[src/rtl/sad_disparity_search.sv]
`default_nettype none
// ============================================================================
// Module   : sad_disparity_search
// Purpose  : Streaming stereo block matcher; returns the min-SAD disparity.
// Revision : 1.0 - initial release
// ============================================================================
module sad_disparity_search #(
    parameter  int PIX_W    = 8,
    parameter  int WIN      = 9,
    parameter  int MAX_DISP = 64,
    localparam int DISP_W   = $clog2(MAX_DISP),
    localparam int SAD_W    = PIX_W + $clog2(WIN)
) (
    input  logic                   clk,
    input  logic                   rst_n,
    input  logic                   i_left_valid,
    output logic                   o_left_ready,
    input  logic [WIN*PIX_W-1:0]   i_left_win,
    input  logic                   i_cand_valid,
    output logic                   o_cand_ready,
    input  logic [WIN*PIX_W-1:0]   i_cand_win,
    input  logic                   i_cand_last,
    output logic                   o_res_valid,
    input  logic                   i_res_ready,
    output logic [DISP_W-1:0]      o_res_disp,
    output logic [SAD_W-1:0]       o_res_sad,
    output logic                   o_res_trunc
);

    localparam logic [1:0] S_IDLE   = 2'd0;
    localparam logic [1:0] S_SEARCH = 2'd1;
    localparam logic [1:0] S_DRAIN  = 2'd2;
    localparam logic [1:0] S_RESULT = 2'd3;

    logic [1:0]            r_state;
    logic [WIN*PIX_W-1:0]  r_left;
    logic [DISP_W-1:0]     r_idx;

    logic [PIX_W-1:0]      r_diff [WIN];
    logic                  r_s1_vld;
    logic [DISP_W-1:0]     r_s1_disp;
    logic                  r_s1_first;
    logic                  r_s1_last;
    logic                  r_s1_trunc;

    logic                  r_s2_vld;
    logic [SAD_W-1:0]      r_s2_sum;
    logic [DISP_W-1:0]     r_s2_disp;
    logic                  r_s2_first;
    logic                  r_s2_last;
    logic                  r_s2_trunc;

    logic [SAD_W-1:0]      r_min_sad;
    logic [DISP_W-1:0]     r_min_disp;
    logic [SAD_W-1:0]      r_res_sad;
    logic [DISP_W-1:0]     r_res_disp;
    logic                  r_res_trunc;

    logic                  w_cand_acc;
    logic                  w_idx_max;
    logic                  w_cand_end;
    logic                  w_trunc;
    logic [PIX_W-1:0]      w_diff [WIN];
    logic [SAD_W-1:0]      w_sum;
    logic                  w_take;
    logic [SAD_W-1:0]      w_best_sad;
    logic [DISP_W-1:0]     w_best_disp;

    assign o_left_ready = (r_state == S_IDLE);
    assign o_cand_ready = (r_state == S_SEARCH);
    assign o_res_valid  = (r_state == S_RESULT);
    assign o_res_disp   = r_res_disp;
    assign o_res_sad    = r_res_sad;
    assign o_res_trunc  = r_res_trunc;

    assign w_cand_acc = i_cand_valid && (r_state == S_SEARCH);
    assign w_idx_max  = (r_idx == DISP_W'(MAX_DISP - 1));
    assign w_cand_end = i_cand_last || w_idx_max;
    assign w_trunc    = w_idx_max && !i_cand_last;

    for (genvar gi = 0; gi < WIN; gi++) begin : g_absdiff
        logic [PIX_W-1:0] w_l;
        logic [PIX_W-1:0] w_c;
        assign w_l        = r_left[gi*PIX_W +: PIX_W];
        assign w_c        = i_cand_win[gi*PIX_W +: PIX_W];
        assign w_diff[gi] = (w_l >= w_c) ? (w_l - w_c) : (w_c - w_l);
    end

    always_comb begin
        w_sum = '0;
        for (int i = 0; i < WIN; i++) begin
            w_sum = w_sum + SAD_W'(r_diff[i]);
        end
    end

    // First result of a search always loads; strict less-than keeps the lower disparity on ties.
    assign w_take      = r_s2_first || (r_s2_sum < r_min_sad);
    assign w_best_sad  = w_take ? r_s2_sum  : r_min_sad;
    assign w_best_disp = w_take ? r_s2_disp : r_min_disp;

    always_ff @(posedge clk or negedge rst_n) begin
        if (!rst_n) begin
            r_state     <= S_IDLE;
            r_left      <= '0;
            r_idx       <= '0;
            for (int i = 0; i < WIN; i++) begin
                r_diff[i] <= '0;
            end
            r_s1_vld    <= 1'b0;
            r_s1_disp   <= '0;
            r_s1_first  <= 1'b0;
            r_s1_last   <= 1'b0;
            r_s1_trunc  <= 1'b0;
            r_s2_vld    <= 1'b0;
            r_s2_sum    <= '0;
            r_s2_disp   <= '0;
            r_s2_first  <= 1'b0;
            r_s2_last   <= 1'b0;
            r_s2_trunc  <= 1'b0;
            r_min_sad   <= '0;
            r_min_disp  <= '0;
            r_res_sad   <= '0;
            r_res_disp  <= '0;
            r_res_trunc <= 1'b0;
        end else begin
            case (r_state)
                S_IDLE: begin
                    if (i_left_valid) begin
                        r_left  <= i_left_win;
                        r_idx   <= '0;
                        r_state <= S_SEARCH;
                    end
                end
                S_SEARCH: begin
                    if (i_cand_valid) begin
                        r_idx <= r_idx + 1'b1;
                        if (w_cand_end) begin
                            r_state <= S_DRAIN;
                        end
                    end
                end
                S_DRAIN: begin
                    if (r_s2_vld && r_s2_last) begin
                        r_state <= S_RESULT;
                    end
                end
                default: begin
                    if (i_res_ready) begin
                        r_state <= S_IDLE;
                    end
                end
            endcase

            r_s1_vld <= w_cand_acc;
            if (w_cand_acc) begin
                for (int i = 0; i < WIN; i++) begin
                    r_diff[i] <= w_diff[i];
                end
                r_s1_disp  <= r_idx;
                r_s1_first <= (r_idx == '0);
                r_s1_last  <= w_cand_end;
                r_s1_trunc <= w_trunc;
            end

            r_s2_vld <= r_s1_vld;
            if (r_s1_vld) begin
                r_s2_sum   <= w_sum;
                r_s2_disp  <= r_s1_disp;
                r_s2_first <= r_s1_first;
                r_s2_last  <= r_s1_last;
                r_s2_trunc <= r_s1_trunc;
            end

            if (r_s2_vld) begin
                r_min_sad  <= w_best_sad;
                r_min_disp <= w_best_disp;
                if (r_s2_last) begin
                    r_res_sad   <= w_best_sad;
                    r_res_disp  <= w_best_disp;
                    r_res_trunc <= r_s2_trunc;
                end
            end
        end
    end

endmodule
`default_nettype wire
[config.mk]
export PLATFORM = asap7
export DESIGN_NAME = sad_disparity_search
export DESIGN_NICKNAME = d
export VERILOG_FILES = /design/src/rtl/sad_disparity_search.sv
export SDC_FILE = /design/constraint.sdc
export NUM_CORES = 1
export LEC_CHECK = 0
export ABC_CLOCK_PERIOD_IN_PS = 530
export BUFFER_PORTS_ARGS = -buffer_cell BUFx4_ASAP7_75t_R
export CAP_MARGIN = 20
export CORE_UTILIZATION = 35
export CORNER = BC
export DETAILED_ROUTE_END_ITERATION = 7
export MAX_ROUTING_LAYER = M5
export PLACE_DENSITY_LB_ADDON = 0.15
export SYNTH_ARGS = -nofsm -noshare
export SYNTH_HDL_FRONTEND = slang
export SYNTH_SLANG_ARGS = --single-unit
export TNS_END_PERCENT = 1
[constraint.sdc]
# times in ps, capacitances in fF
create_clock -name clk -period 530 [get_ports clk]
set_input_delay 106 -clock clk [delete_from_list [all_inputs] [get_ports clk]]
set_output_delay 106 -clock clk [all_outputs]
set_load 2 [all_outputs]
==> results of run 1 <==
[cell usage after synthesis (56+ instances only)]
library cell  count
OR2x2            56
XNOR2x2          66
OA21x2           99
MAJx2            77
NAND2x1          72
AO21x1          170
AND2x2           97
NOR2x1          119
XOR2x2           68
BUFx2            90
INVx1           190
DFFASRHQNx1     221
AND3x1           63
[path summary, 6_finish.rpt]
check	depth (start not counted)	endpoint
max in group asynchronous	2	r_state[0]$_DFFE_PN0P_
worst max register to register	18	r_s2_sum[9]$_DFFE_PN0P_
worst max-delay path	18	r_s2_sum[9]$_DFFE_PN0P_
worst min-delay path	1	r_s2_disp[0]$_DFFE_PN0P_
worst min register to register	1	r_s2_disp[0]$_DFFE_PN0P_
min in group asynchronous	1	r_left[22]$_DFFE_PN0P_
[flip-flops by register name, summed over array words and instances, names as in the netlist, 2 cells and up]
name        flops
o_res_disp      6
r_diff         72
r_s2_sum       12
r_s2_disp       6
r_state         2
r_left         72
o_res_sad      12
r_idx           6
r_min_disp      6
r_min_sad      12
r_s1_disp       6
[layer usage]
layer | routed length (microns) | global-route usage (%) | up-vias
M6 | 0 | - | 0
M5 | 177 | 1.61 | 0
M7 | 0 | - | -
M4 | 334 | 1.63 | 136
M2 | 2240 | 19.5 | 9450
M1 | - | - | 6271
M3 | 2610 | 16.0 | 665
[metrics by stage]
stage	setup WS, ps	cells	hold slack (ps)	utilization (%)	instance area (sq um)
final	22.5	2334	34.2	40.3	278
after global routing	2.24	2334	39.0	40.3	278
after CTS	11.6	2334	37.4	40.3	278
after detailed placement	16.0	2310	39.5	39.4	272
after global placement	19.6	2310	39.4	39.4	272
after floorplan	48.7	1988	38.0	-	254
[cell families (layout without fill, tap and decap cells)]
kind of cell / Yosys count / after routing / synth area share, %
buffers and inverters: 295 / 398 / 6.65
xor gates and xnor gates: 137 / 137 / 9.01
other: 1 / 221 / 0.0179
AOI/OAI and AO/OA: 496 / 496 / 23.4
and+or+nand+nor: 487 / 487 / 18.0
adders and majority gates: 131 / 131 / 8.65
DFF: 221 / 221 / 34.3
[area by class of cell]
type / count / area (sq um) / share of cell area, %
Clock buffer: 21 / 5.22 / 1.88
Clock inverter: 3 / 0.539 / 0.194
Inverter: 190 / 8.34 / 3.00
Multi-Input combinational cell: 1251 / 144 / 52.0
Sequential cell: 221 / 83.8 / 30.1
Tap cell: 243 / 7.09 / 2.55
Tie cell: 221 / 9.67 / 3.48
Timing Repair Buffer: 184 / 18.8 / 6.76
==> impl_metrics.ini, run 1 <==
[outcome]
outcome = complete, no violations

[clock_network]
cts_buffer_depth = 3
cts_buffers = 15
cts_sinks = 221
htree_levels = 1
clkTransAtPathRegs_ps = 18
cts_hold_buf = 0
insertion_delay_ps = 67
cts_setup_buffers = 0
root_buffer = BUFx8
cts.repair.resized = 0
cts_tree = built

[global_routing]
grt-ovfl-total = 0
grt_usage_pct = 10.3
first_global_vias = 15300
grt_pass1_wl_microns = 8310
grt_max_degree = 62

[detailed_routing]
vias = 16500
viasPerCell = 7.08
routed_wl_microns = 5360
ant_nets = 0
wire_per_inst_microns = 2.30
route.detailed.drc = 0
drt_iter0_markers = 579
first_pass_iters = 4

[final_layout]
layout_common_cells = 221 x DFFASRHQNx1, 221 x TIEHIx1, 189 x INVx1
antennaDiodeCount = 0
nFillCells = 3404
fin_nets = 2288
layout-drive-gt1-share_pct = 35.7
syn_to_final_growth_pct = 13.7

[worst_setup_path]
required_ps = 580
worstPathCellList = INVx1 > FAx1 > FAx1 > FAx1 > INVx1 > FAx1 > OR3x1 > INVx1 > FAx1 > INVx1 > FAx1 > MAJx2 > MAJx2 > MAJx2 > MAJx2 > XNOR2x2 > NOR2x1 > AO21x1
cp_num_buf_inv = 4
r2r_setup_slack_ps = 22
crit_family = adder cells
setup.worst_path.class = reg2reg
crit_path_frequent_cell = FAx1
slowest_stage = FAx1
start_kind = flop
crit_fanout = 2
slowest_delay_ps = 59
end_kind = flop
r2r_start = r_diff[34]$_DFFE_PN0P_
critPathArrivalTime_ps = 557
startpoint = r_diff[34]$_DFFE_PN0P_

[sta]
post-route-period-util_pct = 95.8
finalHoldViolations = 0
worst_pin_slew_ps = 188
drv_slew = 0
max_freq_mhz = 1970
min_period_ps = 508
max_slew_margin_pct = 41.2
grt_setup_unrepaired = false
finalSetupViolCount = 0
tns_ps = 0
clock_skew_ps = 5.66

[worst_hold_path]
min_path_type = reg2reg
min_from = r_s1_disp[0]$_DFFE_PN0P_

[yosys]
syn_area_per_cell_sq_um = 0.138
synth_cells = 1768
netlist_area_sq_um = 244
synthFlopType = DFFASRHQNx1
yosysUniqueCellTypes = 40
ys_ff_latch = 221
yosysSeqAreaShare_pct = 34.3
yosysWarnings = 1
yosys-top-cells-area = DFFASRHQNx1 34%, AO21x1 6.1%, FAx1 4.5%
async_flop_share_pct = 100
synthDominantCellAreaShare_pct = 34.3
post-synth-top-area-cell = DFFASRHQNx1

[place]
gp_routability_congestion = 0.604
hpwl_microns = 4090
numPortBuffers = 171

[floorplanning]
die_area_sq_um = 808
core_area_sq_um = 690
die_x_microns = 28.4
io_pins = 172
rows = 97
die_h_microns = 28.4
initial_utilization_pct = 35.4

[run]
maxCapViolCount = 0
Power of run 1 is not shown: default switching activity piles up to over one toggle a cycle in this logic, so the estimate is an artifact.
==> run 2: changes to the inputs <==
--- a/config.mk
+++ b/config.mk
@@ -5,6 +5,7 @@
 export SDC_FILE = /design/constraint.sdc
 export NUM_CORES = 1
 export LEC_CHECK = 0
+export ABC_AREA = 1
 export ABC_CLOCK_PERIOD_IN_PS = 530
 export BUFFER_PORTS_ARGS = -buffer_cell BUFx4_ASAP7_75t_R
 export CAP_MARGIN = 20
@@ -12,7 +13,7 @@
 export CORNER = BC
 export DETAILED_ROUTE_END_ITERATION = 7
 export MAX_ROUTING_LAYER = M5
-export PLACE_DENSITY_LB_ADDON = 0.15
+export PLACE_DENSITY = 0.61
 export SYNTH_ARGS = -nofsm -noshare
 export SYNTH_HDL_FRONTEND = slang
 export SYNTH_SLANG_ARGS = --single-unit
==> run 2 against run 1 <==
Synthesized cell count grew 24%. Utilization shrank 0.24 points. Clock-buffer cell count grew 1. Routed wire length grew 0.54%. Critical endpoint unchanged. Largest cell class unchanged.
==> impl_metrics.ini, run 2 <==
[worst_setup_path]
start_kind = flop
crit_fanout = 3
setup.worst_path.class = reg2reg
required_ps = 576
critPathArrivalTime_ps = 509
r2r_setup_slack_ps = 67
end_kind = flop

[yosys]
async_flop_share_pct = 100
ys_ff_latch = 221
synthFlopType = DFFASRHQNx1
yosysMostFrequentCell = INVx1
post-synth-top-area-cell = DFFASRHQNx1
synth_common_cells = 366 x INVx1, 290 x NOR2x1, 254 x NAND2x1
yosys.area_share.simple_pct = 27.4
synthDominantCellAreaShare_pct = 31.3
netlist_area_sq_um = 268
synthXorXnorAreaFrac_pct = 4.43
syn_area_per_cell_sq_um = 0.122
yosysUniqueCellTypes = 38
synth-compound-area-share_pct = 23.0
yosysWarnings = 1
yosysSeqAreaShare_pct = 31.3
yosys-top-cells-area = DFFASRHQNx1 31%, NOR2x1 9.5%, NAND2x1 8.3%
synth_comb_area_leader = simple AND/OR/NAND/NOR gates
synth_fa_ha_area_share_pct = 5.14
synth_cells = 2195

[clock_network]
cts_buffers = 16
cts_sinks = 221
cts_tree = built
insertion_delay_ps = 66
cts_buffer_depth = 3
cts_setup_buffers = 0
htree_levels = 1
cts_hold_buf = 0
root_buffer = BUFx8
cts.repair.resized = 0
clkTransAtPathRegs_ps = 13

[run]
maxCapViolCount = 0

[final_layout]
layout_common_cells = 366 x INVx1, 290 x NOR2x1, 254 x NAND2x1
fin_nets = 2745
largestRegisters = r_diff (72), r_left (72)
final_common_cell = INVx1
antennaDiodeCount = 0
syn_to_final_growth_pct = 13.5
layout-drive-gt1-share_pct = 20.6

[global_routing]
grt_usage_pct = 9.74
first_global_vias = 17700
grt-ovfl-total = 0
grt_pass1_wl_microns = 8780
grt_max_degree = 86

[place]
hpwl_microns = 4330
numPortBuffers = 171
gp_routability_congestion = 0.624

[sta]
finalHoldViolations = 0
worst_pin_slew_ps = 238
tns_ps = 0
max_slew_margin_pct = 25.5
max_freq_mhz = 2160
grt_setup_unrepaired = false
finalSetupViolCount = 0
min_period_ps = 463
drv_slew = 0
clock_skew_ps = 5.62
post-route-period-util_pct = 87.3

[detailed_routing]
wire_per_inst_microns = 1.92
ant_nets = 0
vias = 18000
drt_iter0_markers = 345
routed_wl_microns = 5390
first_pass_iters = 4
viasPerCell = 6.42
route.detailed.drc = 0

[floorplanning]
core_area_sq_um = 760
die_x_microns = 29.7
initial_utilization_pct = 35.2
io_pins = 172
rows = 102
die_h_microns = 29.7
die_area_sq_um = 880

[worst_hold_path]
min_path_type = reg2reg

[outcome]
outcome = complete, no violations
-- run 2: cell types whose count changed after synthesis, moves of 41 or more --
| cell | delta |
|---|---|
| AO21x1 | +56 |
| AOI21x1 | +105 |
| BUFx2 | -41 |
| INVx1 | +176 |
| MAJx2 | -56 |
| NAND2x1 | +182 |
| NOR2x1 | +171 |
| OA21x2 | -63 |
| OAI21x1 | +119 |
| XNOR2x2 | -47 |
-- run 2: per-layer routing --
layer  wire, microns  part of all wire [%]  track usage (%)
M2              2150                    40             17.0
M3              2760                    51             16.1
M4               306                   5.7             1.50
M5               171                   3.2             1.65
M6                 0                     0                -
M7                 0                     0                -
-- run 2: path summary, 6_finish.rpt --
check,to,start,cells after the start
worst max-delay path,r_s2_sum[9]$_DFFE_PN0P_,r_diff[10]$_DFFE_PN0P_,17
worst min-delay path,r_s2_disp[5]$_DFFE_PN0P_,r_s1_disp[5]$_DFFE_PN0P_,1
worst max register to register,r_s2_sum[9]$_DFFE_PN0P_,r_diff[10]$_DFFE_PN0P_,17
worst min register to register,r_s2_disp[5]$_DFFE_PN0P_,r_s1_disp[5]$_DFFE_PN0P_,1
max in group asynchronous,r_left[10]$_DFFE_PN0P_,rst_n,2
min in group asynchronous,r_left[58]$_DFFE_PN0P_,rst_n,1
-- run 2: kinds of logic (layout without fill, tap and decap cells) --
group | Yosys count | in the layout
buffers and inverters | 460 | 596
adders and majority gates | 75 | 75
DFF | 221 | 221
AOI/OAI and AO/OA | 583 | 583
other | 1 | 221
and+or+nand+nor | 782 | 782
xor gates and xnor gates | 73 | 73
-- run 2: metrics by stage --
step	hold WS [ps]	instance area [sq um]	instances	setup slack (ps)	utilization, %
floorplan	36.8	277	2415	98.7	-
global placement	37.9	298	2778	73.2	39.2
detailed placement	38.6	298	2779	69.5	39.2
CTS	36.2	304	2807	65.4	40.0
global route	37.0	304	2807	39.4	40.0
finish	36.6	304	2807	67.2	40.0
-- run 2: area by class of cell --
class	count	area, sq um
clock buffers	22	5.80
clock inverters	6	0.510
fillers	3874	456
inverters	387	17.3
multi-input cells	1513	161
flip-flops and latches	221	83.8
well taps	256	7.46
tie cells	221	9.67
repair buffers	181	18.8
-- run 2: critical path, cell delays in order (launching register included) --
cell and delay, ps:
DFFASRHQNx1 43, INVx1 14, FAx1 53, FAx1 62
FAx1 40, INVx1 13, FAx1 37, INVx1 12
AND2x2 18, FAx1 15, INVx1 14, FAx1 25
OR3x1 19, AO21x1 17, AND3x1 20, OAI21x1 11
AO21x1 20, OAI22x1 9
Power of run 2 is left out for the same reason.
==> run 3: changes to the inputs <==
--- a/config.mk
+++ b/config.mk
@@ -6,8 +6,8 @@
 export NUM_CORES = 1
 export LEC_CHECK = 0
 export ABC_AREA = 1
-export ABC_CLOCK_PERIOD_IN_PS = 530
-export BUFFER_PORTS_ARGS = -buffer_cell BUFx4_ASAP7_75t_R
+export ABC_CLOCK_PERIOD_IN_PS = 550
+export BUFFER_PORTS_ARGS = -buffer_cell BUFx3_ASAP7_75t_R
 export CAP_MARGIN = 20
 export CORE_UTILIZATION = 35
 export CORNER = BC
==> constraint.sdc (replaced) <==
# times in ps, capacitances in fF
create_clock -name clk -period 550 [get_ports clk]
set_input_delay 110 -clock clk [delete_from_list [all_inputs] [get_ports clk]]
set_output_delay 110 -clock clk [all_outputs]
set_load 2 [all_outputs]
==> run 3 against run 2 <==
Setup slack improved by 22 ps. Clock-buffer cell count shrank 5. Die area unchanged. Global-route usage grew 0.064 points. Register-to-register slack better by 22 ps. Clock skew increased by 0.43 ps. Largest cell class unchanged.
==> impl_metrics.ini, run 3 (same netlist as run 2, synthesis figures left out) <==
[floorplanning]
io_pins = 172
die_h_microns = 29.7
initial_utilization_pct = 35.2
die_x_microns = 29.7
core_area_sq_um = 760
rows = 102
die_area_sq_um = 880

[worst_setup_path]
start_kind = flop
required_ps = 597
startpoint = r_diff[10]$_DFFE_PN0P_
worstPathCellList = INVx1 > FAx1 > FAx1 > FAx1 > INVx1 > FAx1 > INVx1 > AND2x2 > FAx1 > INVx1 > FAx1 > OR3x1 > AO21x1 > AND3x1 > OAI21x1 > AO21x1 > OAI22x1
setup.worst_path.class = reg2reg
critPathArrivalTime_ps = 508
cp_num_buf_inv = 4
crit_family = adder cells
r2r_setup_slack_ps = 89
end_kind = flop
crit_path_frequent_cell = FAx1
r2r_start = r_diff[10]$_DFFE_PN0P_
crit_fanout = 3
slowest_delay_ps = 61
slowest_stage = FAx1

[final_layout]
layout-drive-gt1-share_pct = 20.5
layout_common_cells = 366 x INVx1, 290 x NOR2x1, 254 x NAND2x1
fin_nets = 2744
antennaDiodeCount = 0
nFillCells = 3787
largestRegisters = r_diff (72), r_left (72)
syn_to_final_growth_pct = 12.7
final_cells = 2804
final_common_cell = INVx1

[place]
dp.cells = 2779
gp_routability_congestion = 0.625
numPortBuffers = 171
hpwl_microns = 4330

[detailed_routing]
drt_iter0_markers = 358
route.detailed.drc = 0
ant_nets = 0
wire_per_inst_microns = 1.95
routed_wl_microns = 5470
vias = 18100
viasPerCell = 6.46
first_pass_iters = 4

[global_routing]
first_global_vias = 17700
grt_pass1_wl_microns = 8840
grt-ovfl-total = 0
grt_usage_pct = 9.81
grt_max_degree = 96

[clock_network]
cts_sinks = 221
cts_buffers = 15
cts.repair.resized = 0
htree_levels = 1
cts_setup_buffers = 0
cts_tree = built
cts_hold_buf = 0
cts_buffer_depth = 3
clkTransAtPathRegs_ps = 13
insertion_delay_ps = 66
root_buffer = BUFx8

[sta]
max_freq_mhz = 2170
tns_ps = 0
post-route-period-util_pct = 83.8
finalSetupViolCount = 0
grt_setup_unrepaired = false
min_period_ps = 461
clock_skew_ps = 6.05
drv_slew = 0
max_slew_margin_pct = 17.6
hold_ws_ps = 38.5
finalHoldViolations = 0
worst_pin_slew_ps = 264

[worst_hold_path]
min_from = r_diff[41]$_DFFE_PN0P_
min_path_type = reg2reg

[outcome]
outcome = complete, no violations

[run]
maxCapViolCount = 0
[run 3: changes by cell type in the layout (fill, tap and decap cells not counted)]
cell          previous run  this run
BUFx16f                 14        12
INVx4                    3         0
BUFx6f                   5         4
INVx5                    1         2
BUFx4                  170         0
BUFx10                   0         1
BUFx3                    4       175
CKINVDCx6p67             0         3
BUFx12                   3         0
BUFx8                    4         3
CKINVDCx5p33             0         2
INVx3                    4         3
[run 3: layout make-up]
cell class,instances,area (sq um),share of cell area [%]
flip-flops and latches,221,83.8,27.8
well taps,256,7.46,2.47
repair buffers,181,16.2,5.37
clock inverters,8,1.97,0.652
inverters,387,17.3,5.72
tie cells,221,9.67,3.20
multi-input cells,1513,161,53.3
clock buffers,17,4.52,1.50
[run 3: worst paths after layout]
path,endpoint,depth (start not counted)
worst max-delay path,r_s2_sum[9]$_DFFE_PN0P_,17
worst min-delay path,r_diff[41]$_DFFE_PN0P_,1
worst max register to register,r_s2_sum[9]$_DFFE_PN0P_,17
worst min register to register,r_diff[41]$_DFFE_PN0P_,1
max in group asynchronous,r_left[3]$_DFFE_PN0P_,2
min in group asynchronous,r_state[1]$_DFFE_PN0P_,1
[run 3: routing by layer]
metal  vias to the layer above  track usage [%]  part of all wire, %  routed length, microns
M7                           -                -                    0                       0
M6                           0                -                    0                       0
M5                           0             1.60                  3.1                     171
M4                         141             1.54                  6.2                     339
M3                         669             16.2                   51                    2800
M2                       10100             17.2                   40                    2160
M1                        7182                -                    -                       -
[run 3: per-stage QoR]
step	setup slack, ps	utilization, %	cell area, sq um
CTS	87.5	39.7	302
floorplan	119	-	277
finish	89.0	39.7	302
detailed placement	88.9	38.9	295
global route	66.9	39.7	302
global placement	92.1	38.8	295
Power of run 3 is left out for the same reason.
